Note: the PDK is modified. The flow below ran on IHP SG13G2 with a modified .lib file, in which the cells' delays, pin capacitances and power were randomly rescaled. The results are therefore not those of the original IHP SG13G2. The other PDK files (.lef, .gds, wire RC) are unchanged.

### src/rtl/fix_mac_acc.sv
// Accumulates TAPS sign-magnitude products plus a bias per window; emits a rounded, saturated Q7.8 result.
// Result is registered one cycle after the last tap is sampled; there is no backpressure, so every out_valid pulse must be taken.
module fix_mac_acc #(
    parameter int DATA  = 16,
    parameter int EX_SI = DATA - 1,
    parameter int POIN  = 8,
    parameter int TAPS  = 9,
    parameter int ACC_W = 40,
    parameter bit RELU  = 1'b0
) (
    input  logic               clk,
    input  logic               rst_n,
    input  logic               clr,
    input  logic               in_valid,
    input  logic [EX_SI*2:0]   in_data,
    input  logic [DATA-1:0]    bias,
    output logic               out_valid,
    output logic [DATA-1:0]    out_data,
    output logic               out_ovf
);

    localparam int CNT_W = (TAPS > 1) ? $clog2(TAPS) : 1;
    localparam logic [CNT_W-1:0] LAST = CNT_W'(TAPS - 1);
    localparam logic [ACC_W-1:0] HALF = ACC_W'(1) << (POIN - 1);
    localparam logic [ACC_W-1:0] MAXV = {{(ACC_W-DATA+1){1'b0}}, {(DATA-1){1'b1}}};

    logic [CNT_W-1:0] cnt_q, cnt_d;
    logic [ACC_W-1:0] acc_q, acc_d;
    logic [ACC_W-1:0] sum_q, sum_d;
    logic             done_q, done_d;
    logic             out_valid_q, out_valid_d;
    logic [DATA-1:0]  out_data_q, out_data_d;
    logic             out_ovf_q, out_ovf_d;

    logic [ACC_W-1:0] prod_mag, prod, bias_mag, bias_ext, base, nsum;
    logic [ACC_W-1:0] res_mag, res_rnd;
    logic             res_neg, res_sat, res_ovf;
    logic [DATA-2:0]  res_r;
    logic [DATA-1:0]  res_dat;

    // A negative-zero operand negates to zero, so it contributes nothing.
    always_comb begin
        prod_mag = ACC_W'(in_data[EX_SI*2-1:0]);
        prod     = in_data[EX_SI*2] ? -prod_mag : prod_mag;
        bias_mag = ACC_W'(bias[DATA-2:0]);
        bias_ext = (bias[DATA-1] ? -bias_mag : bias_mag) << POIN;
        base     = (cnt_q == '0) ? bias_ext : acc_q;
        nsum     = base + prod;
    end

    always_comb begin
        res_neg = sum_q[ACC_W-1];
        res_mag = res_neg ? -sum_q : sum_q;
        res_rnd = (res_mag + HALF) >> POIN;
        res_sat = res_rnd > MAXV;
        res_r   = res_sat ? {(DATA-1){1'b1}} : res_rnd[DATA-2:0];
        res_dat = {res_neg && (res_r != '0), res_r};
        res_ovf = res_sat;
        if (RELU && res_neg) begin
            res_dat = '0;
            res_ovf = 1'b0;
        end
    end

    // clr aborts the window but leaves an already captured result in flight.
    always_comb begin
        cnt_d       = cnt_q;
        acc_d       = acc_q;
        sum_d       = sum_q;
        done_d      = 1'b0;
        out_valid_d = done_q;
        out_data_d  = done_q ? res_dat : out_data_q;
        out_ovf_d   = done_q ? res_ovf : out_ovf_q;
        if (clr) begin
            cnt_d = '0;
            acc_d = '0;
        end else if (in_valid) begin
            acc_d = nsum;
            if (cnt_q == LAST) begin
                cnt_d  = '0;
                sum_d  = nsum;
                done_d = 1'b1;
            end else begin
                cnt_d = cnt_q + CNT_W'(1);
            end
        end
    end

    always_ff @(posedge clk) begin
        if (!rst_n) begin
            cnt_q       <= '0;
            acc_q       <= '0;
            sum_q       <= '0;
            done_q      <= 1'b0;
            out_valid_q <= 1'b0;
            out_data_q  <= '0;
            out_ovf_q   <= 1'b0;
        end else begin
            cnt_q       <= cnt_d;
            acc_q       <= acc_d;
            sum_q       <= sum_d;
            done_q      <= done_d;
            out_valid_q <= out_valid_d;
            out_data_q  <= out_data_d;
            out_ovf_q   <= out_ovf_d;
        end
    end

    assign out_valid = out_valid_q;
    assign out_data  = out_data_q;
    assign out_ovf   = out_ovf_q;

endmodule

### config.mk
export PLATFORM = ihp-sg13g2
export DESIGN_NAME = fix_mac_acc
export DESIGN_NICKNAME = d
export VERILOG_FILES = /design/src/rtl/fix_mac_acc.sv
export SDC_FILE = /design/constraint.sdc
export NUM_CORES = 1
export LEC_CHECK = 0
export BUFFER_PORTS_ARGS = -buffer_cell sg13g2_buf_4
export CORE_MARGIN = 20
export CORE_UTILIZATION = 65
export CTS_BUF_LIST = sg13g2_buf_4
export CTS_CLUSTER_DIAMETER = 150
export CTS_CLUSTER_SIZE = 6
export DETAILED_ROUTE_END_ITERATION = 10
export LIB_FILES = /design/modified/sg13g2_stdcell_typ_1p20V_25C.lib
export MAX_ROUTING_LAYER = Metal4
export PLACE_DENSITY = 0.84
export SYNTH_ARGS = -nofsm -noshare
export SYNTH_HDL_FRONTEND = slang
export SYNTH_SLANG_ARGS = --single-unit
### constraint.sdc
create_clock -name clk -period 3.9 [get_ports clk]
set_input_delay 0.78 -clock clk [delete_from_list [all_inputs] [get_ports clk]]
set_output_delay 0.78 -clock clk [all_outputs]
set_load 0.03 [all_outputs]
### ihp-sg13g2_excerpts/config.mk
# Excerpt of ihp-sg13g2/config.mk
# The design's config.mk overrides what is set with ?=.
export DONT_USE_CELLS += \
sg13g2_lgcp_1 \
sg13g2_sighold \
sg13g2_slgcp_1 \
sg13g2_dfrbp_2
export IO_PLACER_V ?= Metal2
export IO_PLACER_H ?= Metal3
export MIN_ROUTING_LAYER    ?= Metal2
export MAX_ROUTING_LAYER    ?= Metal5
### ihp-sg13g2_excerpts/tech.lef
# Excerpt of ihp-sg13g2/lef/sg13g2_tech.lef
LAYER Metal1
  TYPE ROUTING ;
  DIRECTION HORIZONTAL ;
  PITCH 0.42 ;
  WIDTH 0.16 ;
END Metal1
LAYER Metal2
  TYPE ROUTING ;
  DIRECTION VERTICAL ;
  PITCH 0.48 ;
  WIDTH 0.20 ;
END Metal2
LAYER Metal3
  TYPE ROUTING ;
  DIRECTION HORIZONTAL ;
  PITCH 0.42 ;
  WIDTH 0.20 ;
END Metal3
LAYER Metal4
  TYPE ROUTING ;
  DIRECTION VERTICAL ;
  PITCH 0.48 ;
  WIDTH 0.20 ;
END Metal4
LAYER Metal5
  TYPE ROUTING ;
  DIRECTION HORIZONTAL ;
  PITCH 0.42 ;
  WIDTH 0.20 ;
END Metal5
# Excerpt of ihp-sg13g2/lef/sg13g2_stdcell.lef
SITE CoreSite
  CLASS CORE ;
  SIZE 0.48 BY 3.78 ;
END CoreSite
### ihp-sg13g2_excerpts/setRC.tcl
# Excerpt of ihp-sg13g2/setRC.tcl
# Resistance in kohm and capacitance in pF, per um of wire. Final timing uses extracted values instead.
set_layer_rc -layer Metal2 -resistance 2.53519E-03 -capacitance 1.69121E-04
set_layer_rc -layer Metal3 -resistance 1.54329E-03 -capacitance 1.82832E-04
set_layer_rc -layer Metal4 -resistance 6.31424E-04 -capacitance 1.66454E-04
set_layer_rc -layer Metal5 -resistance 6.84051E-04 -capacitance 8.57431E-05
set_wire_rc -signal -resistance 2.07259E-03 -capacitance 1.73072E-04
set_wire_rc -clock -resistance 2.48603E-03 -capacitance 1.44812E-04
### ihp-sg13g2_excerpts/modified/cells.lib
/* modified .lib (not the original values) */
/* An excerpt, not the whole library; the values are the modified ones that the flow read. It holds,
   for a selection of cell families, the type with the most total area after synthesis of run 1.
   Some cells of the worst setup path after layout of run 1 are included. Delay tables are given for
   some arcs of that path, cut to the rows and columns near its slews and loads. Where several
   tables fit an arc's edges, the slowest sets its delay; tables that set no delay on this path are
   left out. The other tables are samples, cut to their first index points. Other cells, attributes
   and tables are omitted. */
/* /design/modified/sg13g2_stdcell_typ_1p20V_25C.lib (modified) */
library (sg13g2_stdcell_typ_1p20V_25C) {
  delay_model : table_lookup;
  capacitive_load_unit (1,pf);
  leakage_power_unit : "1pW";
  time_unit : "1ns";
  voltage_unit : "1V";
  nom_voltage : 1.2;
  power_lut_template (POWER_7x7ds1) {
    variable_1 : input_transition_time;
    variable_2 : total_output_net_capacitance;
  }
  lu_table_template (TIMING_DELAY_7x7ds1) {
    variable_1 : input_net_transition;
    variable_2 : total_output_net_capacitance;
  }
  power_lut_template (passive_POWER_7x1ds1) {
    variable_1 : input_transition_time;
  }
  cell (sg13g2_a21o_2) {
    area : 14.5152;
    pin (X) {
      direction : "output";
      function : "((A1*A2)+B1)";
      max_capacitance : 0.6;
      timing () {
        related_pin : "A2";
        timing_sense : positive_unate;
        timing_type : combinational;
        when : "!B1";
        cell_rise (TIMING_DELAY_7x7ds1) {
          index_1 ("0.0966, 0.174, 0.3294");
          index_2 ("0.001, 0.0468");
          values ( \
            "0.0918754, 0.149551", \
            "0.110794, 0.169507", \
            "0.139456, 0.200571" \
          );
        }
      }
    }
    pin (A1) {
      direction : "input";
      capacitance : 0.00284076;
    }
    pin (A2) {
      direction : "input";
      capacitance : 0.00283453;
    }
    pin (B1) {
      direction : "input";
      capacitance : 0.00269356;
    }
  }
  cell (sg13g2_a21oi_1) {
    area : 9.072;
    cell_leakage_power : 80.1339;
    pin (Y) {
      direction : "output";
      function : "!((A1*A2)+B1)";
      max_capacitance : 0.3;
      internal_power () {
        related_pin : "B1";
        rise_power (POWER_7x7ds1) {
          index_1 ("0.0186, 0.0966");
          index_2 ("0.001, 0.0234, 0.039");
          values ( \
            "0.00156539, 0.00187772, 0.00184891", \
            "0.0015239, 0.00170401, 0.00173753" \
          );
        }
      }
    }
    pin (A1) {
      direction : "input";
      capacitance : 0.00295364;
    }
    pin (A2) {
      direction : "input";
      capacitance : 0.0029885;
    }
    pin (B1) {
      direction : "input";
      capacitance : 0.00282072;
    }
  }
  cell (sg13g2_and2_1) {
    area : 9.072;
    cell_leakage_power : 111.464;
    pin (X) {
      direction : "output";
      function : "(A*B)";
      max_capacitance : 0.3;
    }
    pin (A) {
      direction : "input";
      capacitance : 0.00292394;
    }
    pin (B) {
      direction : "input";
      capacitance : 0.00291654;
    }
  }
  cell (sg13g2_and4_1) {
    area : 14.5152;
    pin (X) {
      direction : "output";
      function : "(A*B*C*D)";
      max_capacitance : 0.3;
      timing () {
        related_pin : "B";
        timing_sense : positive_unate;
        timing_type : combinational;
        cell_fall (TIMING_DELAY_7x7ds1) {
          index_1 ("0.0186, 0.0966, 0.174");
          index_2 ("0.001, 0.0234, 0.039");
          values ( \
            "0.0566021, 0.103897, 0.132557", \
            "0.0873554, 0.135488, 0.164306", \
            "0.107791, 0.15732, 0.186192" \
          );
        }
      }
    }
    pin (A) {
      direction : "input";
      capacitance : 0.00272524;
    }
    pin (B) {
      direction : "input";
      capacitance : 0.00287016;
    }
    pin (C) {
      direction : "input";
      capacitance : 0.00286487;
    }
    pin (D) {
      direction : "input";
      capacitance : 0.00287402;
    }
  }
  cell (sg13g2_buf_1) {
    area : 7.2576;
    cell_leakage_power : 75.0156;
    pin (X) {
      direction : "output";
      function : "A";
      max_capacitance : 0.3;
      timing () {
        related_pin : "A";
        timing_sense : positive_unate;
        timing_type : combinational;
        cell_rise (TIMING_DELAY_7x7ds1) {
          index_1 ("0.0186, 0.0966, 0.174");
          index_2 ("0.0234, 0.039, 0.0648");
          values ( \
            "0.10263, 0.141413, 0.205429", \
            "0.132813, 0.171659, 0.235574", \
            "0.151993, 0.190765, 0.254788" \
          );
        }
      }
    }
    pin (A) {
      direction : "input";
      capacitance : 0.00187861;
    }
  }
  cell (sg13g2_dfrbpq_1) {
    area : 48.9888;
    cell_leakage_power : 306.31;
    pin (Q) {
      direction : "output";
      function : "IQ";
      max_capacitance : 0.3;
      timing () {
        related_pin : "CLK";
        timing_sense : non_unate;
        timing_type : rising_edge;
        cell_rise (TIMING_DELAY_7x7ds1) {
          index_1 ("0.0186, 0.0966");
          index_2 ("0.001, 0.0234, 0.039");
          values ( \
            "0.10004, 0.141796, 0.169518", \
            "0.124085, 0.166209, 0.194006" \
          );
        }
      }
    }
    pin (CLK) {
      direction : "input";
      capacitance : 0.00321283;
      internal_power () {
        rise_power (passive_POWER_7x1ds1) {
          index_1 ("0.0186, 0.0966");
          values ( \
            "0.00695948, 0.00671611" \
          );
        }
      }
    }
    pin (D) {
      direction : "input";
      capacitance : 0.00164676;
    }
    pin (RESET_B) {
      direction : "input";
      capacitance : 0.00590053;
    }
    ff (IQ,IQN) {
      clear : "RESET_B'";
      clocked_on : "CLK";
      next_state : "D";
    }
  }
  cell (sg13g2_inv_1) {
    area : 5.4432;
    cell_leakage_power : 54.1828;
    pin (Y) {
      direction : "output";
      function : "!(A)";
      max_capacitance : 0.3;
      timing () {
        related_pin : "A";
        timing_sense : negative_unate;
        timing_type : combinational;
        cell_rise (TIMING_DELAY_7x7ds1) {
          index_1 ("0.0186, 0.0966");
          index_2 ("0.001, 0.0234, 0.039");
          values ( \
            "0.0162461, 0.0670686, 0.101228", \
            "0.0314684, 0.100629, 0.13615" \
          );
        }
      }
    }
    pin (A) {
      direction : "input";
      capacitance : 0.00283878;
    }
  }
  cell (sg13g2_mux2_1) {
    area : 18.144;
    cell_leakage_power : 165.047;
    pin (X) {
      direction : "output";
      function : "(!S*A0)+(S*A1)";
      max_capacitance : 0.3;
      timing () {
        related_pin : "A0";
        timing_sense : positive_unate;
        timing_type : combinational;
        cell_rise (TIMING_DELAY_7x7ds1) {
          index_1 ("0.0186, 0.0966, 0.174");
          index_2 ("0.001, 0.0234");
          values ( \
            "0.0443246, 0.0839456", \
            "0.0642493, 0.104057", \
            "0.0778078, 0.118117" \
          );
        }
      }
    }
    pin (A0) {
      direction : "input";
      capacitance : 0.00219663;
    }
    pin (A1) {
      direction : "input";
      capacitance : 0.00227884;
    }
    pin (S) {
      direction : "input";
      capacitance : 0.00398974;
    }
  }
  cell (sg13g2_nand2_1) {
    area : 7.2576;
    cell_leakage_power : 61.7467;
    pin (Y) {
      direction : "output";
      function : "!(A*B)";
      max_capacitance : 0.3;
    }
    pin (A) {
      direction : "input";
      capacitance : 0.00303023;
    }
    pin (B) {
      direction : "input";
      capacitance : 0.00312703;
    }
  }
  cell (sg13g2_nand3_1) {
    area : 9.072;
    pin (Y) {
      direction : "output";
      function : "!(A*B*C)";
      max_capacitance : 0.3;
      timing () {
        related_pin : "B";
        timing_sense : negative_unate;
        timing_type : combinational;
        cell_fall (TIMING_DELAY_7x7ds1) {
          index_1 ("0.0186, 0.0966, 0.174");
          index_2 ("0.001, 0.0234, 0.039");
          values ( \
            "0.0282568, 0.0999808, 0.149271", \
            "0.0420295, 0.118224, 0.167764", \
            "0.0511116, 0.134944, 0.185348" \
          );
        }
      }
    }
    pin (A) {
      direction : "input";
      capacitance : 0.00302376;
    }
    pin (B) {
      direction : "input";
      capacitance : 0.00315996;
    }
    pin (C) {
      direction : "input";
      capacitance : 0.00312813;
    }
  }
  cell (sg13g2_nor2_1) {
    area : 7.2576;
    cell_leakage_power : 67.9973;
    pin (Y) {
      direction : "output";
      function : "!(A+B)";
      max_capacitance : 0.3;
    }
    pin (A) {
      direction : "input";
      capacitance : 0.00282783;
    }
    pin (B) {
      direction : "input";
      capacitance : 0.00271473;
    }
  }
  cell (sg13g2_nor4_1) {
    area : 10.8864;
    pin (Y) {
      direction : "output";
      function : "!(A+B+C+D)";
      max_capacitance : 0.3;
      timing () {
        related_pin : "C";
        timing_sense : negative_unate;
        timing_type : combinational;
        cell_rise (TIMING_DELAY_7x7ds1) {
          index_1 ("0.0186, 0.0966, 0.174");
          index_2 ("0.001, 0.0234, 0.039");
          values ( \
            "0.049792, 0.185919, 0.279409", \
            "0.0619987, 0.199097, 0.29291", \
            "0.070659, 0.211583, 0.305469" \
          );
        }
      }
    }
    pin (A) {
      direction : "input";
      capacitance : 0.00277768;
    }
    pin (B) {
      direction : "input";
      capacitance : 0.00279279;
    }
    pin (C) {
      direction : "input";
      capacitance : 0.00276427;
    }
    pin (D) {
      direction : "input";
      capacitance : 0.00263431;
    }
  }
  cell (sg13g2_o21ai_1) {
    area : 9.072;
    cell_leakage_power : 102.578;
    pin (Y) {
      direction : "output";
      function : "!((A1+A2)*B1)";
      max_capacitance : 0.3;
      timing () {
        related_pin : "A1";
        timing_sense : negative_unate;
        timing_type : combinational;
        cell_rise (TIMING_DELAY_7x7ds1) {
          index_1 ("0.0186, 0.0966, 0.174");
          index_2 ("0.001, 0.0234");
          values ( \
            "0.0394365, 0.13194", \
            "0.0562555, 0.151059", \
            "0.0671916, 0.167421" \
          );
        }
      }
      internal_power () {
        related_pin : "B1";
        rise_power (POWER_7x7ds1) {
          index_1 ("0.0186, 0.0966, 0.174");
          index_2 ("0.001, 0.0234, 0.039");
          values ( \
            "0.00100116, 0.00130476, 0.00130026", \
            "0.000910496, 0.00116523, 0.00118827", \
            "0.000998151, 0.00107972, 0.00116032" \
          );
        }
      }
    }
    pin (A1) {
      direction : "input";
      capacitance : 0.00374242;
    }
    pin (A2) {
      direction : "input";
      capacitance : 0.00370807;
    }
    pin (B1) {
      direction : "input";
      capacitance : 0.00356269;
    }
  }
  cell (sg13g2_or4_1) {
    area : 14.5152;
    cell_leakage_power : 70.7421;
    pin (X) {
      direction : "output";
      function : "(A+B+C+D)";
      max_capacitance : 0.3;
      timing () {
        related_pin : "B";
        timing_sense : positive_unate;
        timing_type : combinational;
        cell_rise (TIMING_DELAY_7x7ds1) {
          index_1 ("0.0966, 0.174, 0.3294, 0.6408");
          index_2 ("0.001, 0.0234");
          values ( \
            "0.0746056, 0.121954", \
            "0.0941574, 0.142328", \
            "0.122605, 0.172579", \
            "0.162999, 0.217605" \
          );
        }
      }
    }
    pin (A) {
      direction : "input";
      capacitance : 0.00222555;
    }
    pin (B) {
      direction : "input";
      capacitance : 0.00214755;
    }
    pin (C) {
      direction : "input";
      capacitance : 0.00211938;
    }
    pin (D) {
      direction : "input";
      capacitance : 0.00204877;
    }
  }
  cell (sg13g2_tiehi) {
    area : 7.2576;
    cell_leakage_power : 27.2911;
    pin (L_HI) {
      direction : "output";
      function : "1";
    }
  }
  cell (sg13g2_xnor2_1) {
    area : 14.5152;
    cell_leakage_power : 148.023;
    pin (Y) {
      direction : "output";
      function : "!(A^B)";
      max_capacitance : 0.3;
      timing () {
        related_pin : "A";
        timing_sense : non_unate;
        timing_type : combinational;
        cell_rise (TIMING_DELAY_7x7ds1) {
          index_1 ("0.0186, 0.0966");
          index_2 ("0.001, 0.0234, 0.039");
          values ( \
            "0.0391652, 0.134219, 0.19897", \
            "0.0589952, 0.15738, 0.222393" \
          );
        }
      }
    }
    pin (A) {
      direction : "input";
      capacitance : 0.00607153;
    }
    pin (B) {
      direction : "input";
      capacitance : 0.00549537;
    }
  }
}
The following results are with the modified .lib, not the original.
* Yosys cells after proc, flatten, opt, wreduce, memory -nomap -nowiden *
Index checks and enable logic that the tools add are counted.

operators by class
  equal/unequal tests = 1
  reduce and logical (&&, ||, !) cells = 6
  $mul = 0
  $add $sub $neg = 6
  bitwise operators = 3
  shift operators = 0
  div/mod/pow operators = 0
  $lt $le $gt $ge = 1
  multiplexer cells = 7

operator list
  operator               number
  $mux 40                3
  $add 40x40->40         1
  $add 40x8->40 const B  1
  $neg 30->40            1
  $neg 40->40            1
  $gt 32x15->1 const B   1
  $mux 32                1
  $neg 15->32            1
  $mux 15                1
  $reduce_bool 15->1     1
  $add 4x1->4 const B    1
  $eq 4x4->1 const B     1
  $logic_not 4->1        1
  $mux 4                 1
  $not 1->1              3
  $reduce_and 3->1       1
  $reduce_or 3->1        1
  $reduce_or 2->1        1
  $logic_and 1x1->1      1
  $mux 1                 1

word-level totals
  word-level logic and storage cells = 31
  register bits after elaboration = 103
  bits in writable memories = 0
  input bits = 51
  latch bits = 0
  memories = 0
  memory bits (read-only) = 0

* Depth between registers and ports, before layout *
Gate-level depths: netlist of run 1.

  depth in word-level cells = 7
  mapped depth = 23
  gate-level depth less buffers = 14

* Worst setup path after synthesis of run 1 *
OpenSTA, ideal clock, no wires.

  path kind = input port to flip-flop
  start point = in in_data[1]
  end point = reg sum_q[39]
  required time = 3824 ps
  data arrival time = 2405 ps
  library setup time = 76 ps
  slack = 1418 ps
  buffers on the path = 8
  stages = 22
  cell sequence = buf_16 > or4_1 > buf_4 > buf_16 > nor4_2 > buf_8 > nand3_1 > buf_2 > o21ai_1 > xor2_1 > a221oi_1 > o21ai_1 > buf_2 > and4_1 > nor4_1 > a21o_2 > buf_8 > nand4_1 > a221oi_1 > buf_4 > or4_1 > nand3_1

between the ends
  word-level cells in the longest chain between the ends = 3

ends and longest elaborated chain
  element               line  source
  from (decl)           15    input logic [EX_SI*2:0] in_data,
  $neg 30->40           44    prod = in_data[EX_SI*2] ? -prod_mag : prod_mag;
  $mux 40 (*)           44
  $add 40x40->40 (*)    48    nsum = base + prod;
  to (signal assigned)  101   sum_q <= sum_d;
  to (decl)             29    logic [ACC_W-1:0] sum_q, sum_d;

Mark *: on every way between the ends. The rest lies on a longest branch, timed or not.
A chain may end at the register's enable or synchronous reset.

* Final worst setup path of run 1 *
  start point = in in_data[30]
  end point = reg acc_q[39]

between the ends
  word-level cells in the longest chain between the ends = 2

ends and longest elaborated chain
  element               line  source
  $mux 40               44
  $add 40x40->40        48
  to (signal assigned)  92    acc_q <= '0;
  to (signal assigned)  100   acc_q <= acc_d;
  to (decl)             28    logic [ACC_W-1:0] acc_q, acc_d;

No other way between the ends.

* Cells and area after synthesis of run 1, for the excerpt's cell types *
instances and area
  library cell                   number  total area (um^2)
  dfrbpq_1                       103     5045.8
  o21ai_1                        193     1750.9
  a21oi_1                        165     1496.9
  xnor2_1                        99      1437.0
  nor2_1                         191     1386.2
  nand2_1                        170     1233.8
  buf_1                          146     1059.6
  nand3_1                        86      780.2
  and2_1                         68      616.9
  mux2_1                         26      471.7
  inv_1                          67      364.7
  nor4_1                         33      359.3
  or4_1                          18      261.3
  and4_1                         11      159.7
  a21o_2                         1       14.5
  tiehi                          1       7.3
  types not in the excerpt (20)  479     5630.4
  all cells                      1857    22076.1

* Worst setup path after layout of run 1, arc by arc *
Extracted parasitics: loads include the wires, and delays are computed at the effective capacitance, not at the whole load.

launch
  path kind = input port to flip-flop
  input arrival = 0.7800 ns

arcs
  library cell  arc      edges         input wire delay (ns)  input slew (ns)  load (pF)  arc delay (ns)
  buf_4         A -> X   rise -> rise  0.0001                 0.0002           0.0183     0.0668
  buf_1         A -> X   rise -> rise  0.0002                 0.0301           0.0243     0.1092
  buf_1         A -> X   rise -> rise  0.0004                 0.0937           0.0301     0.1482
  buf_1         A -> X   rise -> rise  0.0004                 0.1145           0.0310     0.1560
  buf_1         A -> X   rise -> rise  0.0004                 0.1178           0.0332     0.1620
  buf_1         A -> X   rise -> rise  0.0007                 0.1255           0.0322     0.1618
  buf_1         A -> X   rise -> rise  0.0004                 0.1222           0.0321     0.1606
  nand3_1       B -> Y   rise -> fall  0.0005                 0.1219           0.0181     0.1050
  and2_1        B -> X   fall -> fall  0.0002                 0.0924           0.0241     0.1266
  a21oi_1       A2 -> Y  fall -> rise  0.0002                 0.0670           0.0034     0.0645
  a221oi_1      B1 -> Y  rise -> fall  0.0000                 0.0544           0.0115     0.0791
  and4_1        B -> X   fall -> fall  0.0001                 0.0906           0.0079     0.0998
  nor4_1        C -> Y   fall -> rise  0.0001                 0.0312           0.0144     0.1330
  a21o_2        A2 -> X  rise -> rise  0.0002                 0.1473           0.0348     0.1468
  nand4_1       C -> Y   rise -> fall  0.0008                 0.0641           0.0066     0.0735
  a221oi_1      B1 -> Y  fall -> rise  0.0001                 0.0598           0.0164     0.1838
  or4_1         B -> X   rise -> rise  0.0002                 0.1953           0.0037     0.1039
  nand3_1       B -> Y   rise -> fall  0.0000                 0.0225           0.0037     0.0376

at the end point
  data arrival time = 2.9035 ns
  required time = 4.0910 ns
  slack = 1.1876 ns

The following results are with the modified .lib, not the original.
==> results of run 1 <==
synthesized netlist by cell type (15+ instances only):
master	number	share of area (%)
nor2b_1	30	1.2
nor4_1	33	1.6
nand2b_1	17	0.70
nand4_1	45	2.2
or2_1	23	0.95
buf_2	59	2.4
buf_4	41	2.7
or4_1	18	1.2
a221oi_1	34	2.2
a21o_1	27	1.6
buf_1	146	4.8
nor2_1	191	6.3
xnor2_1	99	6.5
and3_1	15	0.86
dfrbpq_1	103	23
nand2_1	170	5.6
a21oi_1	165	6.8
xor2_1	28	1.8
o21ai_1	193	7.9
a22oi_1	39	1.9
inv_1	67	1.7
nand3_1	86	3.5
nor3_1	72	3.0
and2_1	68	2.8
mux2_1	26	2.1
cell type report:
cell class	count	area, um^2	area share, %
sequential	103	5046	22.36
inverter	67	364.7	1.616
multi-input combinational	1425	14070	62.36
clock buffer	26	377.4	1.672
tie	103	747.5	3.312
timing repair buffer	202	1960	8.683
kinds of logic (layout without fill, tap and decap cells):
family                    Yosys count  count (layout)
xor gates and xnor gates          127             127
AOI/OAI and AO/OA                 464             464
DFF                               103             103
muxes                              26              26
and+or+nand+nor                   808             808
other                               1             103
buffers and inverters             328             295
power groups by stage:
stage,combinational [mW],sequential [mW],clock (mW)
after floorplan,0.459,0.934,0
after global placement,0.561,0.945,0
after detailed placement,0.576,0.945,0
after CTS,0.578,0.932,0.450
after global routing,0.656,0.933,0.487
final,0.591,0.933,0.437
through the flow:
stage	instances	utilization, %	setup WS, ps
after floorplan	1959	-	1418
after global placement	1900	66.53	1061
after detailed placement	1900	66.53	968.2
after CTS	1926	67.66	1259
after global routing	1926	67.66	1041
final	1926	67.66	1188
worst max path at each step:
stage	depth (start not counted)	end	from
2_1_floorplan	22	sum_q[39]	in_data[1]
3_3_place_gp	18	acc_q[39]	in_data[30]
3_5_place_dp	18	acc_q[39]	in_data[30]
4_1_cts	18	acc_q[39]	in_data[30]
5_1_grt	18	acc_q[39]	in_data[30]
6_report	18	acc_q[39]	in_data[30]
flip-flops by register name, summed over array words and instances, names as in the netlist:
name,flops
out_data,16
cnt_q,4
sum_q,40
acc_q,40
out_ovf,1
out_valid,1
done_q,1
critical path, delay by kind of cell:
kind | cells | cell delay, ps
and+or+nand+nor | 7 | 680
buffers and inverters | 7 | 970
AOI/OAI and AO/OA | 4 | 470
layer usage:
metal | share of wire, % | global-route usage [%] | up-vias
Metal1 | - | - | 6431
Metal2 | 48 | 28.25 | 5730
Metal3 | 46 | 18.62 | 554
Metal4 | 6.5 | 0.3997 | 0
Metal5 | 0 | - | -
==> flow_summary.ini, run 1 <==
[global_routing]
grt_pass1_vias = 11890
antenna_found_initial = 0
grt_pass1_wl_um = 71620
grt_overflow = 0
grtUsageTotal_pct = 16.01
grt_max_degree = 17

[worst_hold_path]
min_to = acc_q[20]
worst_hold_path.num_cells = 2
hold_class = flop to flop
hold_start = acc_q[20]

[power]
clockPowerShare_pct = 22.3
pwr-share-seq_pct = 47.6
leakage_nw = 424.7
ir_worst_vdd_v = 0.002025
p_per_area_nw_per_um2 = 86.87
switchingPower_uw = 696.3
power_mw = 1.960
internal-power_mw = 1.264
comb_power_share_pct = 30.2
switching_share_pct = 35.52

[final_layout]
nets = 1970
antenna_cells = 0
design_area_um2 = 22570
nFillCells = 1799
final_common_cell = o21ai_1
synthToLayoutAreaGrowth_pct = 2.219
drive_gt1_share_pct = 5.504
final_cell_mix = o21ai_1 (193), nor2_1 (191), nand2_1 (170)

[critical_path]
reg2reg_from = cnt_q[1]
rr_endpoint = acc_q[39]
crit_fanout = 8
r2r_cells = 18
rrSetupSlack_ps = 1430
crit_chain = buf_4 > buf_1 > buf_1 > buf_1 > buf_1 > buf_1 > buf_1 > nand3_1 > and2_1 > a21oi_1 > a221oi_1 > and4_1 > nor4_1 > a21o_2 > nand4_1 > a221oi_1 > or4_1 > nand3_1
startpoint_type = input port
path_common_cell = buf_1
worstPathArrival_ps = 2900
slowest_stage = a221oi_1
cpPeakStageDelay_ps = 180
endpoint_kind = flop
cp.required_ps = 4090
crit_type = input port to flop

[synthesis]
synth-compound-area-share_pct = 20.81
avgSynthCellArea_um2 = 11.89
ys_types = 36
yosysSeqAreaShare_pct = 22.86
ys.flop_type = dfrbpq_1
syn_area_um2 = 22080
synthSimpleGateAreaFrac_pct = 32.44
synth_mux_area_share_pct = 2.137
ys_ff_latch = 103
synth_comb_area_leader = simple AND/OR/NAND/NOR gates
synth_xor_area_share_pct = 8.350
ys_warn_count = 1
synth_cells = 1857

[floorplan]
rows = 48
dieArea_um2 = 50310
die_w_um = 224.3
initial_core_util_pct = 66.19
core_area_um2 = 33360
num_tap_cells = 0
ios = 69
die_y_um = 224.3

[outcome]
violations = max-fanout violations
outcome = finished, violations left

[sta]
fmax_mhz = 368.7
relSlewSlack_pct = 83.29
drv_slew = 0
drv_fanout = 1
fin_skew_ps = 11.64
hold_viol = 0
worst_hold_slack_ps = 182.3
totalNegativeSetupSlack_ps = 0
period_share_pct = 69.55
fin_crit_ps = 2712
rsz0062_at_grt = false
tightest_slew_ps = 418.9
setup_viol = 0

[clocking]
clock_sinks = 103
path_clk_slew_ps = 50
cts_tree = built
htree_num_levels = 4
root_buffer = buf_4
clk_latency_ps = 270
cts_setup_buffers = 0
holdBufCountCts = 0
cts_resized = 0
numCtsBuffers = 17
clk_path_buf_depth = 2

[drt]
wire_per_inst_um = 23.22
wl_metal4_um = 2891
vias = 12720
drt-pass1-iter-count = 5
avgViaCountPerCell = 6.602
routed_wl_um = 44730
wl_metal2_um = 21470
dr.first_iter.drc_count = 837
drc_errors = 0
ant_nets = 0
wl_metal3_um = 20360

[placed_design]
gp_congestion = 0.6409
io_buffers = 68
dpl.hpwl_um = 36890
postPlaceCellArea_um2 = 22190

[job]
cap_violations = 0
(Power assumes the default switching activity.)
==> run 2, diff against run 1 <==
ABC_AREA = 1   (was not set)
CORE_UTILIZATION = 57   (was 65)
PLACE_DENSITY = 0.8   (was 0.84)
clock period = 2.37 ns   (was 3.9 ns; I/O delays follow)
The following results are with the modified .lib, not the original.
==> flow_summary.ini, run 2 <==
[synthesis]
netlist.top_cell.by_area = dfrbpq_1
yosysTopAreaCellShare_pct = 33.66
synth.area.top_cells = dfrbpq_1 (34%), nor2_1 (8.9%), a21oi_1 (6.9%), o21ai_1 (6.7%), xnor2_1 (6.4%)
synth_cells = 1174
ys_ff_latch = 103
avgSynthCellArea_um2 = 12.77
ys.flop_type = dfrbpq_1
netlist_top_cells_count = nor2_1 (183), nand2_1 (117), a21oi_1 (114)
yosysSeqAreaShare_pct = 33.66
syn_area_um2 = 14990
ys_warn_count = 1
ys_types = 38
yosys.cell_count.top_type = nor2_1

[worst_hold_path]
hold_class = flop to flop

[clocking]
cts_tree = built
holdBufCountCts = 0
root_buffer = buf_4
cts_setup_buffers = 0
numCtsBuffers = 17
clk_latency_ps = 260
htree_num_levels = 4
cts_resized = 0
clk_path_buf_depth = 2
path_clk_slew_ps = 50
clock_sinks = 103

[drt]
routed_wl_um = 25870
drc_errors = 0
vias = 7427
ant_nets = 0
dr.first_iter.drc_count = 290
drt-pass1-iter-count = 4
avgViaCountPerCell = 5.362
wire_per_inst_um = 18.68

[floorplan]
rows = 42
num_tap_cells = 0
die_y_um = 202.2
initial_core_util_pct = 58.37
dieArea_um2 = 40870
die_w_um = 202.2
ios = 69
core_area_um2 = 25680

[placed_design]
gp_congestion = 0.6628
placed_cells = 1359
dpl.hpwl_um = 21480
io_buffers = 68

[critical_path]
crit_start = in_data[1]
crit_type = input port to flop
reg2reg_from = sum_q[0]
slowest_stage = buf_1
critPathCapture = sum_q[36]
startpoint_type = input port
path_common_cell = nor2_2
rrSetupSlack_ps = 590
endpoint_kind = flop
crit_fanout = 8
r2r_cells = 33
critPathTopFamily = simple AND/OR/NAND/NOR gates
worstPathArrival_ps = 2060
path_depth = 31
cp.required_ps = 2550
crit_buf_inv = 2
rr_endpoint = out_data[4]
cpPeakStageDelay_ps = 170

[final_layout]
nFillCells = 1420
final_cell_mix = nor2_1 (183), nand2_1 (117), a21oi_1 (114)
synthToLayoutAreaGrowth_pct = 12.88
drive_gt1_share_pct = 12.71
nets = 1429
antenna_cells = 0
final_cells = 1385
final_common_cell = nor2_1

[sta]
rsz0062_at_grt = false
relSlewSlack_pct = 89.18
totalNegativeSetupSlack_ps = 0
drv_slew = 0
fin_crit_ps = 1873
drv_fanout = 1
fin_skew_ps = 11.70
worst_hold_slack_ps = 176.9
tightest_slew_ps = 271.3
setup_viol = 0
hold_viol = 0
fmax_mhz = 533.9
period_share_pct = 79.03

[global_routing]
grt_overflow = 0
antenna_found_initial = 0
grt_max_degree = 17
grt_pass1_vias = 7625
grtUsageTotal_pct = 11.98
grt_pass1_wl_um = 43430

[outcome]
outcome = finished, violations left
violations = max-fanout violations

[power]
ir_worst_vdd_v = 0.002641
leakage_nw = 338.2
p_per_area_nw_per_um2 = 172.7

[job]
cap_violations = 0
==> run 2: cell count changes after synthesis, sizes merged, moves of 54 or more <==
cell and change:
nand3 -58, a21oi -55, nor2b +54, o21ai -82, and2 -65, buf -212
==> run 2: worst min-delay path: cells and delay by family (launching register included) <==
family,cells,cell delay (ps)
AND/OR/NAND/NOR,2,50
flip-flops,1,120
==> run 2: layer usage <==
layer | vias up | track usage, % | wire, um
Metal1 | 4174 | - | -
Metal2 | 3140 | 20.39 | 13230
Metal3 | 113 | 14.70 | 12040
Metal4 | 0 | 0.03228 | 598
Metal5 | - | - | 0
==> run 2: report_power, final <==
group	switching, mW	internal, mW	total (mW)
combinational	0.475	0.217	0.693
sequential	0.0168	1.51	1.53
clock	0.408	0.296	0.704
==> run 2: final cells by class <==
class	count	area, um^2	area share [%]
tie cells	103	747.5	4.418
flip-flops and latches	103	5046	29.82
clock buffers	26	377.4	2.231
inverters	105	591.5	3.496
multi-input cells	916	8705	51.45
repair buffers	132	1452	8.579
==> run 2: through the flow <==
stage          utilization, %  setup WS, ps  instance area, um^2  total power [mW]
3_3_place_gp            64.41         300.4                16540             2.214
5_1_grt                 65.88         336.2                16920             3.104
3_5_place_dp            64.41         234.0                16540             2.233
6_report                65.88         496.9                16920             2.922
2_1_floorplan               -         585.3                15730             2.038
4_1_cts                 65.88         513.4                16920             2.944
==> run 2: worst min-delay path by stage <==
stage | cells after the start | slack, ps | to | from
detailed placement | 2 | 170 | out_ovf | out_ovf
global route | 2 | 190 | out_ovf | out_ovf
floorplan | 2 | 160 | acc_q[32] | acc_q[32]
global placement | 2 | 170 | acc_q[32] | acc_q[32]
finish | 2 | 180 | out_ovf | out_ovf
CTS | 2 | 180 | out_ovf | out_ovf
==> run 2: logic make-up after synthesis <==
logic type	count (synthesis)	share of synthesized area, %
simple gates	570	32.80
compound gates	233	14.31
buf+inv	154	8.207
xor+xnor	112	10.85
flops	103	33.66
mux	1	0.1211
other cells	1	0.04842
==> run 3, diff against run 2 <==
clock period = 1.6 ns   (was 2.37 ns; I/O delays follow)
The following results are with the modified .lib, not the original.
==> flow_summary.ini, run 3 (synthesis results as in run 2) <==
[outcome]
outcome = finished, violations left
violations = max-fanout violations, negative setup slack

[sta]
worst_hold_slack_ps = 177.9
rsz0062_at_grt = true
tightest_slew_ps = 223.5
fin_crit_ps = 1732
worst_slack_ps = -132.3
drv_fanout = 1
period_share_pct = 108.3
hold_viol = 0
fmax_mhz = 577.3
fin_skew_ps = 9.955
setup_viol = 19
relSlewSlack_pct = 91.09
totalNegativeSetupSlack_ps = -1771
drv_slew = 0

[clocking]
root_buffer = buf_4
clk_latency_ps = 260
htree_num_levels = 4
clk_path_buf_depth = 2
cts_tree = built
numCtsBuffers = 17
path_clk_slew_ps = 50
clock_sinks = 103

[critical_path]
cpPeakStageDelay_ps = 120
crit_start = sum_q[0]
endpoint_kind = flop
crit_type = flop to flop
cp.required_ps = 1780
startpoint_type = flop
crit_fanout = 6
slowest_stage = dfrbpq_1
critPathTopFamily = simple AND/OR/NAND/NOR gates
crit_buf_inv = 3
rrSetupSlack_ps = -130
reg2reg_from = sum_q[0]
worstPathArrival_ps = 1920

[final_layout]
drive_gt1_share_pct = 16.41
nets = 1659
postLayoutCoreUtil_pct = 74.11
final_common_cell = buf_1
design_area_um2 = 19030
final_cells = 1615
synthToLayoutAreaGrowth_pct = 26.98
antenna_cells = 0
final_cell_mix = buf_1 (273), nor2_1 (162), o21ai_1 (111)
nFillCells = 1265

[drt]
drt-pass1-iter-count = 4
dr.first_iter.drc_count = 441
drc_errors = 0
ant_nets = 0
routed.top_layer = Metal4
vias = 8464
wl_metal2_um = 15870
wire_per_inst_um = 18.31
routed_wl_um = 29570
avgViaCountPerCell = 5.241
wl_metal4_um = 646
wl_metal3_um = 13060

[placed_design]
pre_cts_ws_ps = -211.8
gp_congestion = 0.6667
io_buffers = 68
postPlaceCellArea_um2 = 17980
placed_cells = 1551
dpl.hpwl_um = 23600

[global_routing]
grt_pass1_vias = 8423
grt_max_degree = 17
antenna_found_initial = 0
grt_pass1_wl_um = 47870
grtUsageTotal_pct = 13.22
grt_overflow = 0

[floorplan]
die_y_um = 202.2
ios = 69
core_area_um2 = 25680
num_tap_cells = 0
rows = 42
dieArea_um2 = 40870
initial_core_util_pct = 58.37
die_w_um = 202.2

[worst_hold_path]
hold_start = out_ovf
hold_class = flop to flop

[power]
leakage_nw = 302.0
power_mw = 4.523
ir_worst_vdd_v = 0.006183
p_per_area_nw_per_um2 = 237.6

[job]
cap_violations = 0
## run 3: worst reg2reg max path: cells and delay by family, from the launching register on
family                 cells  stage delay (ps)
AO/OA/AOI/OAI              2              120
flip-flops                 1              120
XOR/XNOR                   1               60
buffers and inverters      3              180
AND/OR/NAND/NOR           28             1200
## run 3: power by group
| part | switching (mW) | internal [mW] |
|---|---|---|
| combinational | 0.786 | 0.433 |
| clock | 0.605 | 0.438 |
| sequential | 0.0264 | 2.23 |
## run 3: final timing paths
kind                  to  cells after the start
max reg2reg  out_data[7]                     34
max          out_data[7]                     34
min              out_ovf                      2
min reg2reg      out_ovf                      2
## run 3: area by class of cell
class | instances | area, um^2 | area share, %
timing repair buffer | 362 | 3239 | 17.02
clock buffer | 26 | 377.4 | 1.983
tie | 103 | 747.5 | 3.928
multi-input combinational | 916 | 9028 | 47.44
sequential | 103 | 5048 | 26.52
inverter | 105 | 593.3 | 3.117
## run 3: repair_timing
item	in CTS	in global routing
setup endpoints to repair	17	43
gates resized for setup	20	57
pin swaps	9	38
hold buffers	0	0
setup buffers	18	22
## run 3: metal layers
layer,GRT usage (%),up-vias
Metal5,-,-
Metal2,23.21,3680
Metal1,-,4627
Metal3,15.68,157
Metal4,0.05380,0
